--- config.mk ---
export PLATFORM = asap7
export DESIGN_NAME = fpadd_sequencer_flat
export DESIGN_NICKNAME = d
export VERILOG_FILES = /design/src/rtl/fpadd_sequencer_if.sv /design/src/rtl/fpadd_sequencer.sv /design/src/flat_wrapper.sv
export SDC_FILE = /design/constraint.sdc
export NUM_CORES = 1
export LEC_CHECK = 0
export ABC_AREA = 1
export BUFFER_PORTS_ARGS = -buffer_cell BUFx2_ASAP7_75t_R
export CAP_MARGIN = 20
export CORE_ASPECT_RATIO = 1.1
export CORE_MARGIN = 0.5
export CORE_UTILIZATION = 45
export CORNER = BC
export CTS_CLUSTER_SIZE = 8
export DETAILED_ROUTE_END_ITERATION = 16
export PLACE_DENSITY = 0.75
export SLEW_MARGIN = 10
export SYNTH_ARGS = -nofsm -noshare
export SYNTH_HDL_FRONTEND = slang
export SYNTH_SLANG_ARGS = --single-unit
--- constraint.sdc ---
# times in ps, capacitances in fF
create_clock -name clock -period 450 [get_ports clock]
set_input_delay 45 -clock clock [delete_from_list [all_inputs] [get_ports clock]]
set_output_delay 45 -clock clock [all_outputs]
set_load 2 [all_outputs]
--- src/rtl/fpadd_sequencer_if.sv ---
// Bundle of request, datapath-control and response signals around the FP adder sequencer.
interface fpadd_sequencer_if #(
   parameter int unsigned WIDTH = 32
);
   logic [1:0]       req_valid;
   logic [1:0]       req_ready;
   logic [WIDTH-1:0] req_a0;
   logic [WIDTH-1:0] req_b0;
   logic [WIDTH-1:0] req_a1;
   logic [WIDTH-1:0] req_b1;
   logic [WIDTH-1:0] dp_opA;
   logic [WIDTH-1:0] dp_opB;
   logic             dp_load;
   logic             dp_bypass;
   logic             dp_alu_en;
   logic             dp_norm_start;
   logic             dp_norm_done;
   logic             dp_round_en;
   logic [WIDTH-1:0] dp_result;
   logic             rsp_valid;
   logic             rsp_ready;
   logic [WIDTH-1:0] rsp_result;
   logic             rsp_id;
   logic             rsp_error;
   logic             busy;

   // Sequencer side.
   modport master (
      input  req_valid, req_a0, req_b0, req_a1, req_b1, dp_norm_done, dp_result, rsp_ready,
      output req_ready, dp_opA, dp_opB, dp_load, dp_bypass, dp_alu_en, dp_norm_start,
             dp_round_en, rsp_valid, rsp_result, rsp_id, rsp_error, busy
   );

   // Requesters, datapath and response consumer side.
   modport slave (
      output req_valid, req_a0, req_b0, req_a1, req_b1, dp_norm_done, dp_result, rsp_ready,
      input  req_ready, dp_opA, dp_opB, dp_load, dp_bypass, dp_alu_en, dp_norm_start,
             dp_round_en, rsp_valid, rsp_result, rsp_id, rsp_error, busy
   );
endinterface

--- src/rtl/fpadd_sequencer.sv ---
// Sequencer for the shared FP adder datapath: round-robin arbitration of two requesters,
// stage-enable sequencing with special-operand bypass, and tagged response return.
module fpadd_sequencer #(
   parameter int unsigned WIDTH        = 32,
   parameter int unsigned EXP_W        = 8,
   parameter int unsigned NORM_TIMEOUT = 31
) (
   input  logic              clock,
   input  logic              reset,
   fpadd_sequencer_if.master bus
);
   localparam int unsigned      CNT_W   = $clog2(NORM_TIMEOUT + 1);
   localparam logic [WIDTH-1:0] QNAN    = WIDTH'(32'h7FC0_0000);
   localparam logic [CNT_W-1:0] CNT_MAX = CNT_W'(NORM_TIMEOUT);

   typedef enum logic [2:0] {
      S_IDLE, S_LOAD, S_ALU, S_NORM, S_ROUND, S_BYPASS, S_RESP
   } state_t;

   state_t           state_q, state_d;
   logic             last_grant_q, last_grant_d;
   logic [WIDTH-1:0] op_a_q, op_a_d;
   logic [WIDTH-1:0] op_b_q, op_b_d;
   logic [WIDTH-1:0] result_q, result_d;
   logic             id_q, id_d;
   logic             error_q, error_d;
   logic [CNT_W-1:0] cnt_q, cnt_d;
   logic             load_q, load_d;
   logic             bypass_q, bypass_d;
   logic             alu_en_q, alu_en_d;
   logic             norm_start_q, norm_start_d;
   logic             round_en_q, round_en_d;
   logic             rsp_valid_q, rsp_valid_d;
   logic             busy_q, busy_d;

   logic             grant_c;
   logic [1:0]       ready_c;
   logic             handshake_c;
   logic [EXP_W-1:0] exp_a_c, exp_b_c;
   logic             special_c;

   // Round-robin grant; ready is held low during reset so every output reads 0.
   always_comb begin
      grant_c = bus.req_valid[1];
      if (bus.req_valid == 2'b11) grant_c = ~last_grant_q;
      ready_c = 2'b00;
      if ((state_q == S_IDLE) && !reset && (bus.req_valid != 2'b00))
         ready_c = grant_c ? 2'b10 : 2'b01;
   end

   assign handshake_c = |(ready_c & bus.req_valid);

   // Zero/denormal and Inf/NaN operands skip the arithmetic stages.
   assign exp_a_c   = op_a_q[WIDTH-2 -: EXP_W];
   assign exp_b_c   = op_b_q[WIDTH-2 -: EXP_W];
   assign special_c = (exp_a_c == '0) || (exp_a_c == '1) ||
                      (exp_b_c == '0) || (exp_b_c == '1);

   always_comb begin
      state_d      = state_q;
      last_grant_d = last_grant_q;
      op_a_d       = op_a_q;
      op_b_d       = op_b_q;
      id_d         = id_q;
      result_d     = result_q;
      error_d      = error_q;
      cnt_d        = cnt_q;

      case (state_q)
         S_IDLE: begin
            if (handshake_c) begin
               state_d      = S_LOAD;
               last_grant_d = grant_c;
               id_d         = grant_c;
               op_a_d       = grant_c ? bus.req_a1 : bus.req_a0;
               op_b_d       = grant_c ? bus.req_b1 : bus.req_b0;
            end
         end
         S_LOAD:  state_d = special_c ? S_BYPASS : S_ALU;
         S_ALU:   state_d = S_NORM;
         S_NORM: begin
            if (bus.dp_norm_done) begin
               state_d = S_ROUND;
               cnt_d   = '0;
            end else if (cnt_q == CNT_MAX) begin
               state_d  = S_RESP;
               result_d = QNAN;
               error_d  = 1'b1;
               cnt_d    = '0;
            end else begin
               cnt_d = cnt_q + CNT_W'(1);
            end
         end
         S_ROUND, S_BYPASS: begin
            state_d  = S_RESP;
            result_d = bus.dp_result;
            error_d  = 1'b0;
         end
         S_RESP:  if (bus.rsp_ready) state_d = S_IDLE;
         default: state_d = S_IDLE;
      endcase

      // Stage controls are registered, so they are decoded from the next state.
      load_d       = (state_d == S_LOAD);
      bypass_d     = (state_d == S_BYPASS);
      alu_en_d     = (state_d == S_ALU);
      norm_start_d = (state_d == S_NORM) && (state_q != S_NORM);
      round_en_d   = (state_d == S_ROUND);
      rsp_valid_d  = (state_d == S_RESP);
      busy_d       = (state_d != S_IDLE);
   end

   always_ff @(posedge clock or posedge reset) begin
      if (reset) begin
         state_q      <= S_IDLE;
         last_grant_q <= 1'b1;
         op_a_q       <= '0;
         op_b_q       <= '0;
         result_q     <= '0;
         id_q         <= 1'b0;
         error_q      <= 1'b0;
         cnt_q        <= '0;
         load_q       <= 1'b0;
         bypass_q     <= 1'b0;
         alu_en_q     <= 1'b0;
         norm_start_q <= 1'b0;
         round_en_q   <= 1'b0;
         rsp_valid_q  <= 1'b0;
         busy_q       <= 1'b0;
      end else begin
         state_q      <= state_d;
         last_grant_q <= last_grant_d;
         op_a_q       <= op_a_d;
         op_b_q       <= op_b_d;
         result_q     <= result_d;
         id_q         <= id_d;
         error_q      <= error_d;
         cnt_q        <= cnt_d;
         load_q       <= load_d;
         bypass_q     <= bypass_d;
         alu_en_q     <= alu_en_d;
         norm_start_q <= norm_start_d;
         round_en_q   <= round_en_d;
         rsp_valid_q  <= rsp_valid_d;
         busy_q       <= busy_d;
      end
   end

   assign bus.req_ready     = ready_c;
   assign bus.dp_opA        = op_a_q;
   assign bus.dp_opB        = op_b_q;
   assign bus.dp_load       = load_q;
   assign bus.dp_bypass     = bypass_q;
   assign bus.dp_alu_en     = alu_en_q;
   assign bus.dp_norm_start = norm_start_q;
   assign bus.dp_round_en   = round_en_q;
   assign bus.rsp_valid     = rsp_valid_q;
   assign bus.rsp_result    = result_q;
   assign bus.rsp_id        = id_q;
   assign bus.rsp_error     = error_q;
   assign bus.busy          = busy_q;
endmodule
--- src/flat_wrapper.sv ---
// flat-port wrapper written by rule: the top's interface ports become plain ports
module fpadd_sequencer_flat 
#(
   parameter int unsigned WIDTH        = 32,
   parameter int unsigned EXP_W        = 8,
   parameter int unsigned NORM_TIMEOUT = 31
)
  (clock, reset, bus_req_valid, bus_req_a0, bus_req_b0, bus_req_a1, bus_req_b1, bus_dp_norm_done, bus_dp_result, bus_rsp_ready, bus_req_ready, bus_dp_opA, bus_dp_opB, bus_dp_load, bus_dp_bypass, bus_dp_alu_en, bus_dp_norm_start, bus_dp_round_en, bus_rsp_valid, bus_rsp_result, bus_rsp_id, bus_rsp_error, bus_busy);
  fpadd_sequencer_if #(.WIDTH(WIDTH)) bus_i ();
  input  logic clock;
  input  logic reset;
  input wire logic [$bits(bus_i.req_valid)-1:0] bus_req_valid;
  input wire logic [$bits(bus_i.req_a0)-1:0] bus_req_a0;
  input wire logic [$bits(bus_i.req_b0)-1:0] bus_req_b0;
  input wire logic [$bits(bus_i.req_a1)-1:0] bus_req_a1;
  input wire logic [$bits(bus_i.req_b1)-1:0] bus_req_b1;
  input wire logic [$bits(bus_i.dp_norm_done)-1:0] bus_dp_norm_done;
  input wire logic [$bits(bus_i.dp_result)-1:0] bus_dp_result;
  input wire logic [$bits(bus_i.rsp_ready)-1:0] bus_rsp_ready;
  output wire logic [$bits(bus_i.req_ready)-1:0] bus_req_ready;
  output wire logic [$bits(bus_i.dp_opA)-1:0] bus_dp_opA;
  output wire logic [$bits(bus_i.dp_opB)-1:0] bus_dp_opB;
  output wire logic [$bits(bus_i.dp_load)-1:0] bus_dp_load;
  output wire logic [$bits(bus_i.dp_bypass)-1:0] bus_dp_bypass;
  output wire logic [$bits(bus_i.dp_alu_en)-1:0] bus_dp_alu_en;
  output wire logic [$bits(bus_i.dp_norm_start)-1:0] bus_dp_norm_start;
  output wire logic [$bits(bus_i.dp_round_en)-1:0] bus_dp_round_en;
  output wire logic [$bits(bus_i.rsp_valid)-1:0] bus_rsp_valid;
  output wire logic [$bits(bus_i.rsp_result)-1:0] bus_rsp_result;
  output wire logic [$bits(bus_i.rsp_id)-1:0] bus_rsp_id;
  output wire logic [$bits(bus_i.rsp_error)-1:0] bus_rsp_error;
  output wire logic [$bits(bus_i.busy)-1:0] bus_busy;
  assign bus_i.req_valid = bus_req_valid;
  assign bus_i.req_a0 = bus_req_a0;
  assign bus_i.req_b0 = bus_req_b0;
  assign bus_i.req_a1 = bus_req_a1;
  assign bus_i.req_b1 = bus_req_b1;
  assign bus_i.dp_norm_done = bus_dp_norm_done;
  assign bus_i.dp_result = bus_dp_result;
  assign bus_i.rsp_ready = bus_rsp_ready;
  assign bus_req_ready = bus_i.req_ready;
  assign bus_dp_opA = bus_i.dp_opA;
  assign bus_dp_opB = bus_i.dp_opB;
  assign bus_dp_load = bus_i.dp_load;
  assign bus_dp_bypass = bus_i.dp_bypass;
  assign bus_dp_alu_en = bus_i.dp_alu_en;
  assign bus_dp_norm_start = bus_i.dp_norm_start;
  assign bus_dp_round_en = bus_i.dp_round_en;
  assign bus_rsp_valid = bus_i.rsp_valid;
  assign bus_rsp_result = bus_i.rsp_result;
  assign bus_rsp_id = bus_i.rsp_id;
  assign bus_rsp_error = bus_i.rsp_error;
  assign bus_busy = bus_i.busy;
  fpadd_sequencer #(.WIDTH(WIDTH), .EXP_W(EXP_W), .NORM_TIMEOUT(NORM_TIMEOUT)) u_core (.clock(clock), .reset(reset), .bus(bus_i));
endmodule
# Word-level counts from Yosys, hierarchy flattened
# Cells that the tools add are included.
dict set report word_totals {
  reg_bits 114
  latchBits 0
  ram_bits 0
  mem_bits_ro 0
  output_inout_bits 107
  elab_cells 73
  mem_count 0
}
dict set report classes {
  add_sub_neg 1
  mul 0
  div_mod_pow 0
  magnitude_cmp 0
  eq_ne 19
  n_shift 0
  mux 19
  bitwise 2
  reduce_logical 17
}
# cell n
set op_table {}
lappend op_table {{32-bit two-way mux} 4}
lappend op_table {{32-bit case mux with 2 select lines} 1}
lappend op_table {{3-bit == test, second input constant} 6}
lappend op_table {{3-bit case mux with 6 select lines} 1}
lappend op_table {{8-bit == test, second input constant} 2}
lappend op_table {{8-bit logical NOT} 2}
lappend op_table {{3-bit two-way mux} 5}
lappend op_table {{3-bit by 2-bit == test with 1-bit output, second input constant} 4}
lappend op_table {{5-bit two-way mux} 2}
lappend op_table {{3-bit by 1-bit == test with 1-bit output, second input constant} 2}
lappend op_table {{5-bit by 1-bit adder with 5-bit output, second input constant} 1}
lappend op_table {{5-bit == test, second input constant} 1}
lappend op_table {{2-bit two-way mux} 2}
lappend op_table {{2-bit nonzero test} 2}
lappend op_table {{2-bit OR reduction} 2}
lappend op_table {{1-bit logical AND} 3}
lappend op_table {{3-bit logical NOT} 1}
lappend op_table {{1-bit logical OR} 3}
lappend op_table {{1-bit two-way mux} 3}
lappend op_table {{3-bit by 2-bit inequality test with 1-bit output, second input constant} 1}
lappend op_table {{3-bit AND reduction} 1}
lappend op_table {{3-bit nonzero test} 1}
lappend op_table {{2-bit AND} 1}
lappend op_table {{2-bit == test, second input constant} 1}
lappend op_table {{other kinds (6)} 6}

# Longest topological paths before layout
# Gate-level depths: netlist (run 1).
dict set report logic_depth {
  word_depth 10
  mapped_depth 9
  ltp_nobuf 7
}

# Least setup slack after synthesis (run 1)
# OpenSTA, ideal clock, no wires.
dict set report synth_path {
  path_kind {reg-to-reg}
  from {reg u_core.state_q[0]}
  to {reg u_core.result_q[22], in the netlist u_core.bus.rsp_result[22]}
  setup_time_ps 14.7
  t_arrival_ps 171.8
  t_required_ps 435.3
  setup_slack_ps 263.5
  path_stages_with_launch 9
  path_buffers 2
  synth_period_minus_slack_ps 186.5
  path_cell_list {DFFASRHQNx1 INVx1 AND3x1 BUFx6f NAND2x2 INVx3 AO21x2 BUFx6f OA21x2}
}
dict set report synth_via {
  elab_chain_len 4
  word_cells_on_any_way 9
  classes_between {eq/ne: 5; mux: 1; reduce/logical: 3}
}
# item line
set synth_lines {}
lappend synth_lines {{start, declared} fpadd_sequencer.sv:20} ;# state_t state_q, state_d;
lappend synth_lines {{start signal, assigned} fpadd_sequencer.sv:131} ;# state_q <= state_d;
lappend synth_lines {{3-bit == test} fpadd_sequencer.sv:69} ;# case (state_q)
lappend synth_lines {{2-bit OR reduction} fpadd_sequencer.sv:69}
lappend synth_lines {{2-bit nonzero test (no line)} --}
lappend synth_lines {{3-bit AND reduction (no line)} --}
lappend synth_lines {{end signal, assigned} fpadd_sequencer.sv:135} ;# result_q <= result_d;
lappend synth_lines {{end, declared} fpadd_sequencer.sv:24} ;# logic [WIDTH-1:0] result_q, result_d;
# Parallel ways exist; a longest one is shown, timed or not.
# A chain may end at the register's enable or synchronous reset.

# Worst setup path in the final report (run 1)
dict set report layout_path {
  from {reg u_core.last_grant_q}
  to {out bus_req_ready[0]}
}
dict set report layout_via {
  elab_chain_len 4
}
# item line
set layout_lines {}
lappend layout_lines {{start, declared} fpadd_sequencer.sv:21} ;# logic last_grant_q, last_grant_d;
lappend layout_lines {{start signal, assigned} fpadd_sequencer.sv:132} ;# last_grant_q <= last_grant_d;
lappend layout_lines {{1-bit NOT} fpadd_sequencer.sv:45} ;# if (bus.req_valid == 2'b11) grant_c = ~last_grant_q;
lappend layout_lines {{1-bit two-way mux} fpadd_sequencer.sv:45}
lappend layout_lines {{2-bit two-way mux} fpadd_sequencer.sv:48} ;# ready_c = grant_c ? 2'b10 : 2'b01;
lappend layout_lines {{2-bit two-way mux} fpadd_sequencer.sv:47} ;# if ((state_q == S_IDLE) && !reset && (bus.req_valid != 2'b00))
lappend layout_lines {{end, declared} flat_wrapper.sv:20} ;# output wire logic [$bits(bus_i.req_ready)-1:0] bus_req_ready;
# No other way between the ends.

==> results of run 1 <==
[stage by stage]
stage / setup WS, ps / area [sq um] / std cells / utilization, % / power [mW]
after floorplan: 108 / 93.4 / 781 / - / 1.48
after global routing: 85.9 / 123 / 1211 / 63.4 / 2.33
after detailed placement: 167 / 114 / 1130 / 58.6 / 1.74
after global placement: 166 / 114 / 1130 / 58.6 / 1.73
after CTS: 104 / 123 / 1211 / 63.4 / 2.26
final: 83.9 / 123 / 1211 / 63.4 / 2.25
[flip-flops by register name, indices dropped and copies added, names as in the netlist]
signal / count
u_core.bus.dp_norm_start: 1
u_core.last_grant_q: 1
u_core.state_q: 3
u_core.bus.busy: 1
u_core.bus.dp_bypass: 1
u_core.cnt_q: 5
u_core.bus.dp_alu_en: 1
u_core.bus.rsp_valid: 1
u_core.bus.dp_opA: 32
u_core.bus.dp_load: 1
u_core.bus.rsp_id: 1
u_core.bus.dp_opB: 32
u_core.bus.rsp_error: 1
u_core.bus.dp_round_en: 1
u_core.bus.rsp_result: 32
[kinds of logic after synthesis]
family,synth area share (%)
simple gates,17.2
flops,48.8
other cells,0.0494
xor+xnor,0.181
compound gates,21.7
buf+inv,12.0
[area by class of cell]
class,instances,area (sq um)
multi-input combinational,354,34.6
clock inverter,5,0.408
tap,108,3.15
inverter,161,7.16
sequential,114,43.2
clock buffer,26,5.19
fill,1070,70.8
timing repair buffer,329,24.1
tie,114,4.99
[Yosys cell counts, drive strengths merged]
| cell type | n | area (sq um) |
|---|---|---|
| NOR2 | 76 | 6.71 |
| OA211 | 1 | 0.117 |
| OAI22 | 24 | 3.50 |
| AO22 | 1 | 0.131 |
| NAND3 | 1 | 0.160 |
| OA21 | 12 | 1.22 |
| INV | 161 | 7.14 |
| NAND2 | 26 | 2.45 |
| BUF | 38 | 3.50 |
| XOR2 | 1 | 0.160 |
| AO32 | 1 | 0.117 |
| OAI21 | 15 | 1.75 |
| DFFASRHQN | 114 | 43.2 |
| TIEHI | 1 | 0.0437 |
| AOI22 | 14 | 2.04 |
| AO21 | 108 | 9.46 |
| OR2 | 10 | 0.875 |
| AND2 | 4 | 0.408 |
| AND3 | 53 | 4.64 |
| OA22 | 1 | 0.146 |
| AOI21 | 6 | 0.700 |
[per-layer routing]
| metal | vias up | wire length (um) |
|---|---|---|
| M7 | - | 0 |
| M6 | 0 | 0 |
| M5 | 0 | 98 |
| M4 | 130 | 278 |
| M3 | 519 | 895 |
| M2 | 3653 | 691 |
| M1 | 2826 | - |
[worst max-delay path: stages (launching register included)]
cell	delay (ps)
DFFASRHQNx1_ASAP7_75t_R	38
INVx1_ASAP7_75t_R	11
NAND2x1_ASAP7_75t_R	7
BUFx3_ASAP7_75t_R	25
AND2x2_ASAP7_75t_R	46
INVx2_ASAP7_75t_R	8
NAND2x1_ASAP7_75t_R	38
INVx1_ASAP7_75t_R	17
BUFx2_ASAP7_75t_R	18
[final timing paths]
check / cells past startpoint / endpoint / start / slack, ps
worst max-delay path: 8 / bus_req_ready[0] / u_core.last_grant_q / 84
worst min-delay path: 4 / u_core.bus.dp_opA[20] / bus_req_a0[20] / 5
worst max register to register: 8 / u_core.bus.dp_opB[21] / u_core.last_grant_q / 161
worst min register to register: 1 / u_core.bus.rsp_result[1] / u_core.bus.rsp_result[1] / 37
max in group asynchronous: 3 / u_core.bus.dp_opA[14] / reset / 345
min in group asynchronous: 2 / u_core.bus.rsp_valid / reset / 16
[power groups by stage]
stage | clock network (mW) | logic, mW | registers [mW]
after floorplan | 0 | 0.716 | 0.763
after global placement | 0 | 0.955 | 0.775
after detailed placement | 0 | 0.961 | 0.776
after CTS | 0.495 | 0.995 | 0.771
after global routing | 0.509 | 1.04 | 0.781
final | 0.490 | 0.994 | 0.770
[what timing repair did]
| item | CTS | global route |
|---|---|---|
| hold endpoints to repair | 37 | 0 |
| hold buffers | 50 | 0 |
| gates resized for setup | 0 | 0 |
| setup buffers | 0 | 0 |
==> flow_summary.toml, run 1 <==
[run]
maxCapViolations = 0

[timing]
max_clock_freq_mhz = 2730
post-route-min-period_ps = 366
worstMarginPinSlew_ps = 209
worst_hold_slack_ps = 4.54
setup_tns_ps = 0
final_max_slew_viol_count = 0
slew-limit-headroom_pct = 34.8
report.final.hold_viol_count = 0
final.setup_skew_ps = 3.82
setup_repair_after_global_routing_missed_its_margin = "false"
post_route_fraction_of_the_period_consumed_by_the_critical_path_pct = 81.4
report.final.setup_viol = 0

[clock_network]
cts.clk_slew.worst_paths_ps = 12
cts.sinks = 114
clockRootBuffer = "BUFx4_ASAP7_75t_R"
cts-htree-levels = 4
tritoncts.num_buffers = 17
tritoncts = "done"
clockBufferDepth = 2
clock_latency_at_the_later_pin_of_the_worst_skew_pair_ps = 61

[pwr]
comb_power_share_pct = 44.1
clock_power_share_pct = 21.8
seq_power_share_pct = 34.2
power.density_cell_area_nw_per_um2 = 18300
leak_pwr_nw = 57.1
switching_share_pct = 36.3
power_report.internal_total_mw = 1.43
power_switching_mw = 0.819
worst_ir_drop_vdd_uv = 4900

[cells_and_area]
mostFrequentLayoutCell = "BUFx2_ASAP7_75t_R"
post_route_cells_drive_above_1_share_pct = 36.3
leading_cell_types_in_the_layout_fill_and_taps_excluded = "323 x BUFx2_ASAP7_75t_R, 155 x INVx1_ASAP7_75t_R, 114 x DFFASRHQNx1_ASAP7_75t_R, 114 x TIEHIx1_ASAP7_75t_R, 107 x AO21x1_ASAP7_75t_R"
fin_nets = 1257
num_antenna_cells = 0
area_growth_pct = 38.8

[yosys]
ys_ff_latch = 114
post_synth_num_cell_types = 31
synthesis.yosys.warnings = 1
synthesis.area_per_instance_sq_um = 0.132
synth_sequential_area_ratio_pct = 48.8
synth.cell_area_sq_um = 88.5
synthCells = 668

[global_routing]
grtUsagem3_pct = 20.2
grt_pass1_vias = 6845
global_route_m2_usage_pct = 24.5
grt_start_max_net_pins = 63
grt_use_m4_pct = 5.30
gr-usage-all-layers_pct = 10.9
grt_pass1_wl_mm = 3.18
grt_overflow = 0
grt_most_used_layer = "M2"

[critical_path]
timing_worst_setup_path_type = "reg -> out"
crit_fanout = 52
critical_path_arrival_ps = 321
cp-end-kind = "primary output"
critical_path_required_ps = 405
cp-start-kind = "flip-flop"

[placement]
final_replace_weighted_congestion = 0.558
place.port_buffers = 272
dpl.hpwl_mm = 1.42

[min_path]
timing.hold.worst.class = "in -> reg"

[detailed_routing]
postRouteAntennaNets = 0
num_vias = 7128
vias_per_cell = 5.89
drt-total-wl_mm = 1.96
1st_iter_drt_viols = 140
wl_per_cell_um = 1.62
drt_pass1_iterations = 3
drt_drc_violations_left = 0

[die]
initial_utilization_pct = 45.7
fp.dieH_um = 15.7
fp.dieArea_sq_um = 226
die_x_um = 14.4
fp-row-count = 54
floorplan.core_area_sq_um = 194
ioPinCount = 273

[status]
outcome = "finished clean"
Power figures use the tool's default switching activity.
==> run 2, diff against run 1 <==
ABC_AREA = 0   (was 1)
clock period = 340 ps   (was 450 ps; I/O delays follow)
==> run 2 against run 1 <==
  * Synthesized cell count shrank 3.6%
  * Register-to-register slack lost 76 ps
  * Sequential power grew 32%
  * Routed wire length increased by 9.0%
  * Count of clock-buffer cells in the layout decreased by 2
  * Critical endpoint is now bus_req_ready[1]
  * Highest routed layer unchanged
==> flow_summary.toml, run 2 <==
[yosys]
synthCells = 644
post_synth_num_cell_types = 30
async_flop_share_pct = 100
ys_ff_latch = 114
synthesis.yosys.warnings = 1
synth_top_cells_by_area = "DFFASRHQNx1_ASAP7_75t_R 49%, OA211x2_ASAP7_75t_R 8.5%, OA21x2_ASAP7_75t_R 8.0%"
synth.most_common_cell = "INVx1_ASAP7_75t_R"
synth_sequential_area_ratio_pct = 48.6
ys.flop_type = "DFFASRHQNx1_ASAP7_75t_R"
synth.top_cells.by_count = "123 x INVx1_ASAP7_75t_R, 114 x DFFASRHQNx1_ASAP7_75t_R, 70 x OA21x2_ASAP7_75t_R, 69 x NAND2x1_ASAP7_75t_R, 68 x AO21x1_ASAP7_75t_R"
synth.cell_area_sq_um = 88.9
fraction_of_post_synthesis_cell_area_in_the_top_cell_type_by_area_pct = 48.6
synthesis.area_per_instance_sq_um = 0.138
synth_largest_area_cell = "DFFASRHQNx1_ASAP7_75t_R"

[die]
die_x_um = 14.4
ioPinCount = 273
fp.dieArea_sq_um = 227
fp-row-count = 54
fp.dieH_um = 15.7
initial_utilization_pct = 45.7
floorplan.core_area_sq_um = 194

[timing]
post-route-min-period_ps = 274
final_max_slew_viol_count = 0
post_route_fraction_of_the_period_consumed_by_the_critical_path_pct = 80.7
setup_tns_ps = 0
worstMarginPinSlew_ps = 164
report.final.setup_viol = 0
max_clock_freq_mhz = 3640
slew-limit-headroom_pct = 48.7
final.setup_skew_ps = 3.21
setup_repair_after_global_routing_missed_its_margin = "false"
report.final.hold_viol_count = 0

[critical_path]
critical_path_arrival_ps = 240
cp-end-kind = "primary output"
critical_path.top_delay_family = "simple AND/OR/NAND/NOR gates"
timing.critical_path.from = "u_core.state_q[1]"
worst-r2r-cell-count = 4
critical_path_required_ps = 306
timing.critical_path.depth = 6
worstPathCellList = "BUFx3 > NAND2x1 > OR4x2 > OR2x2 > INVx1 > BUFx2"
cp-start-kind = "flip-flop"
timing_worst_setup_path_type = "reg -> out"
crit_fanout = 30
path_buf_inv = 3
slowest_delay_ps = 45
worstReg2RegStart = "u_core.state_q[2]"
reg2reg_setup_slack_ps = 85
timing.rr.end = "u_core.bus.rsp_result[14]"
critPathSlowestCell = "OR4x2_ASAP7_75t_R"

[global_routing]
grt_overflow = 0
gr-usage-all-layers_pct = 11.4
grt_start_max_net_pins = 92
grt_pass1_wl_mm = 3.38
grt_pass1_vias = 7415

[pwr]
power.density_cell_area_nw_per_um2 = 22900
leak_pwr_nw = 62.7
total_power_mw = 2.89
worst_ir_drop_vdd_uv = 5500

[clock_network]
cts.sinks = 114
postCtsResizedCells = 0
clockBufferDepth = 2
tritoncts.num_buffers = 17
clockRootBuffer = "BUFx4_ASAP7_75t_R"
clock_latency_at_the_later_pin_of_the_worst_skew_pair_ps = 60
cts.clk_slew.worst_paths_ps = 11
tritoncts = "done"
cts-htree-levels = 4

[status]
outcome = "finished clean"

[detailed_routing]
drt_drc_violations_left = 0
num_vias = 7909
wl_per_cell_um = 1.74
postRouteAntennaNets = 0
drt_pass1_iterations = 4
drt-total-wl_mm = 2.14
vias_per_cell = 6.42
1st_iter_drt_viols = 193

[cells_and_area]
area_growth_pct = 41.9
num_antenna_cells = 0
mostFrequentLayoutCell = "BUFx2_ASAP7_75t_R"
post_route_cells_drive_above_1_share_pct = 50.8
fin_nets = 1277
leading_cell_types_in_the_layout_fill_and_taps_excluded = "382 x BUFx2_ASAP7_75t_R, 122 x INVx1_ASAP7_75t_R, 114 x DFFASRHQNx1_ASAP7_75t_R, 114 x TIEHIx1_ASAP7_75t_R, 70 x OA21x2_ASAP7_75t_R"

[run]
maxCapViolations = 0

[placement]
final_replace_weighted_congestion = 0.546
dpl.hpwl_mm = 1.42
place.port_buffers = 272

[min_path]
hold_depth = 3
worst_hold_path.endpoint = "u_core.bus.dp_opA[16]"
timing.hold.worst.class = "in -> reg"
timing.hold.worst.start = "bus_req_a0[16]"
==> run 2: cell types whose count changed after synthesis, moves of 15 or more <==
cell,delta
OAI22x1_ASAP7_75t_R,-22
INVx1_ASAP7_75t_R,-33
NAND2x1_ASAP7_75t_R,+46
OA211x2_ASAP7_75t_R,+64
OA21x2_ASAP7_75t_R,+58
AO32x1_ASAP7_75t_R,+22
AO21x1_ASAP7_75t_R,-39
BUFx2_ASAP7_75t_R,+15
NOR2x1_ASAP7_75t_R,-70
AND3x1_ASAP7_75t_R,-52
==> run 2: power by group <==
part,total [mW],switching [mW],internal [mW]
combinational,1.28,0.623,0.656
clock,0.589,0.215,0.374
sequential,1.02,0.179,0.841
total,2.89,1.02,1.87
==> run 2: layout make-up <==
cell class | instances | area [sq um]
fill | 1040 | 68.3
sequential | 114 | 43.2
multi-input combinational | 350 | 35.6
timing repair buffer | 389 | 28.7
inverter | 125 | 5.53
tie | 114 | 4.99
clock buffer | 24 | 4.51
tap | 108 | 3.15
clock inverter | 7 | 0.569
==> run 2: worst register-to-register path: stages, from the launching register on <==
cell,delay (ps)
DFFASRHQNx1_ASAP7_75t_R,60
INVx2_ASAP7_75t_R,38
OR4x2_ASAP7_75t_R,52
OA22x2_ASAP7_75t_R,51
AO32x1_ASAP7_75t_R,47
==> run 2: routing by layer <==
| metal | vias up | wire length [um] | global-route usage [%] |
|---|---|---|---|
| M6 | 0 | 0 | 0 |
| M1 | 2995 | - | - |
| M3 | 568 | 1070 | 22.9 |
| M2 | 4170 | 736 | 24.9 |
| M5 | 0 | 103 | 3.42 |
| M7 | - | 0 | 0 |
| M4 | 176 | 232 | 4.93 |
==> run 2: cell families (layout without fill, tap and decap cells) <==
family	after synthesis	count (layout)	synth area share, %
AOI/OAI and AO/OA	249	249	29.7
buffers and inverters	179	545	11.4
DFF	114	114	48.6
and+or+nand+nor	101	101	10.3
other	1	114	0.0492
==> run 2: worst max path at each step <==
stage / slack (ps) / to
2_1_floorplan: 9 / u_core.last_grant_q
3_3_place_gp: 93 / u_core.bus.rsp_result[21]
3_5_place_dp: 92 / u_core.bus.rsp_result[7]
4_1_cts: 63 / bus_req_ready[1]
5_1_grt: 55 / bus_req_ready[1]
6_report: 66 / bus_req_ready[1]
==> run 2: timing repair <==
item	4_1_cts	5_1_grt
setup buffers	0	0
hold buffers	86	22
hold endpoints to repair	87	22
==> run 2: metrics by stage <==
step | setup slack [ps] | cell area [sq um] | hold WS [ps] | utilization, % | instances
floorplan | 8.70 | 93.9 | 34.8 | - | 757
global placement | 93.3 | 113 | 38.3 | 58.2 | 1092
detailed placement | 91.5 | 113 | 38.6 | 58.2 | 1092
CTS | 63.0 | 125 | 0.00887 | 64.1 | 1209
global route | 54.9 | 126 | 0.0390 | 64.9 | 1231
finish | 65.6 | 126 | 2.64 | 64.9 | 1231
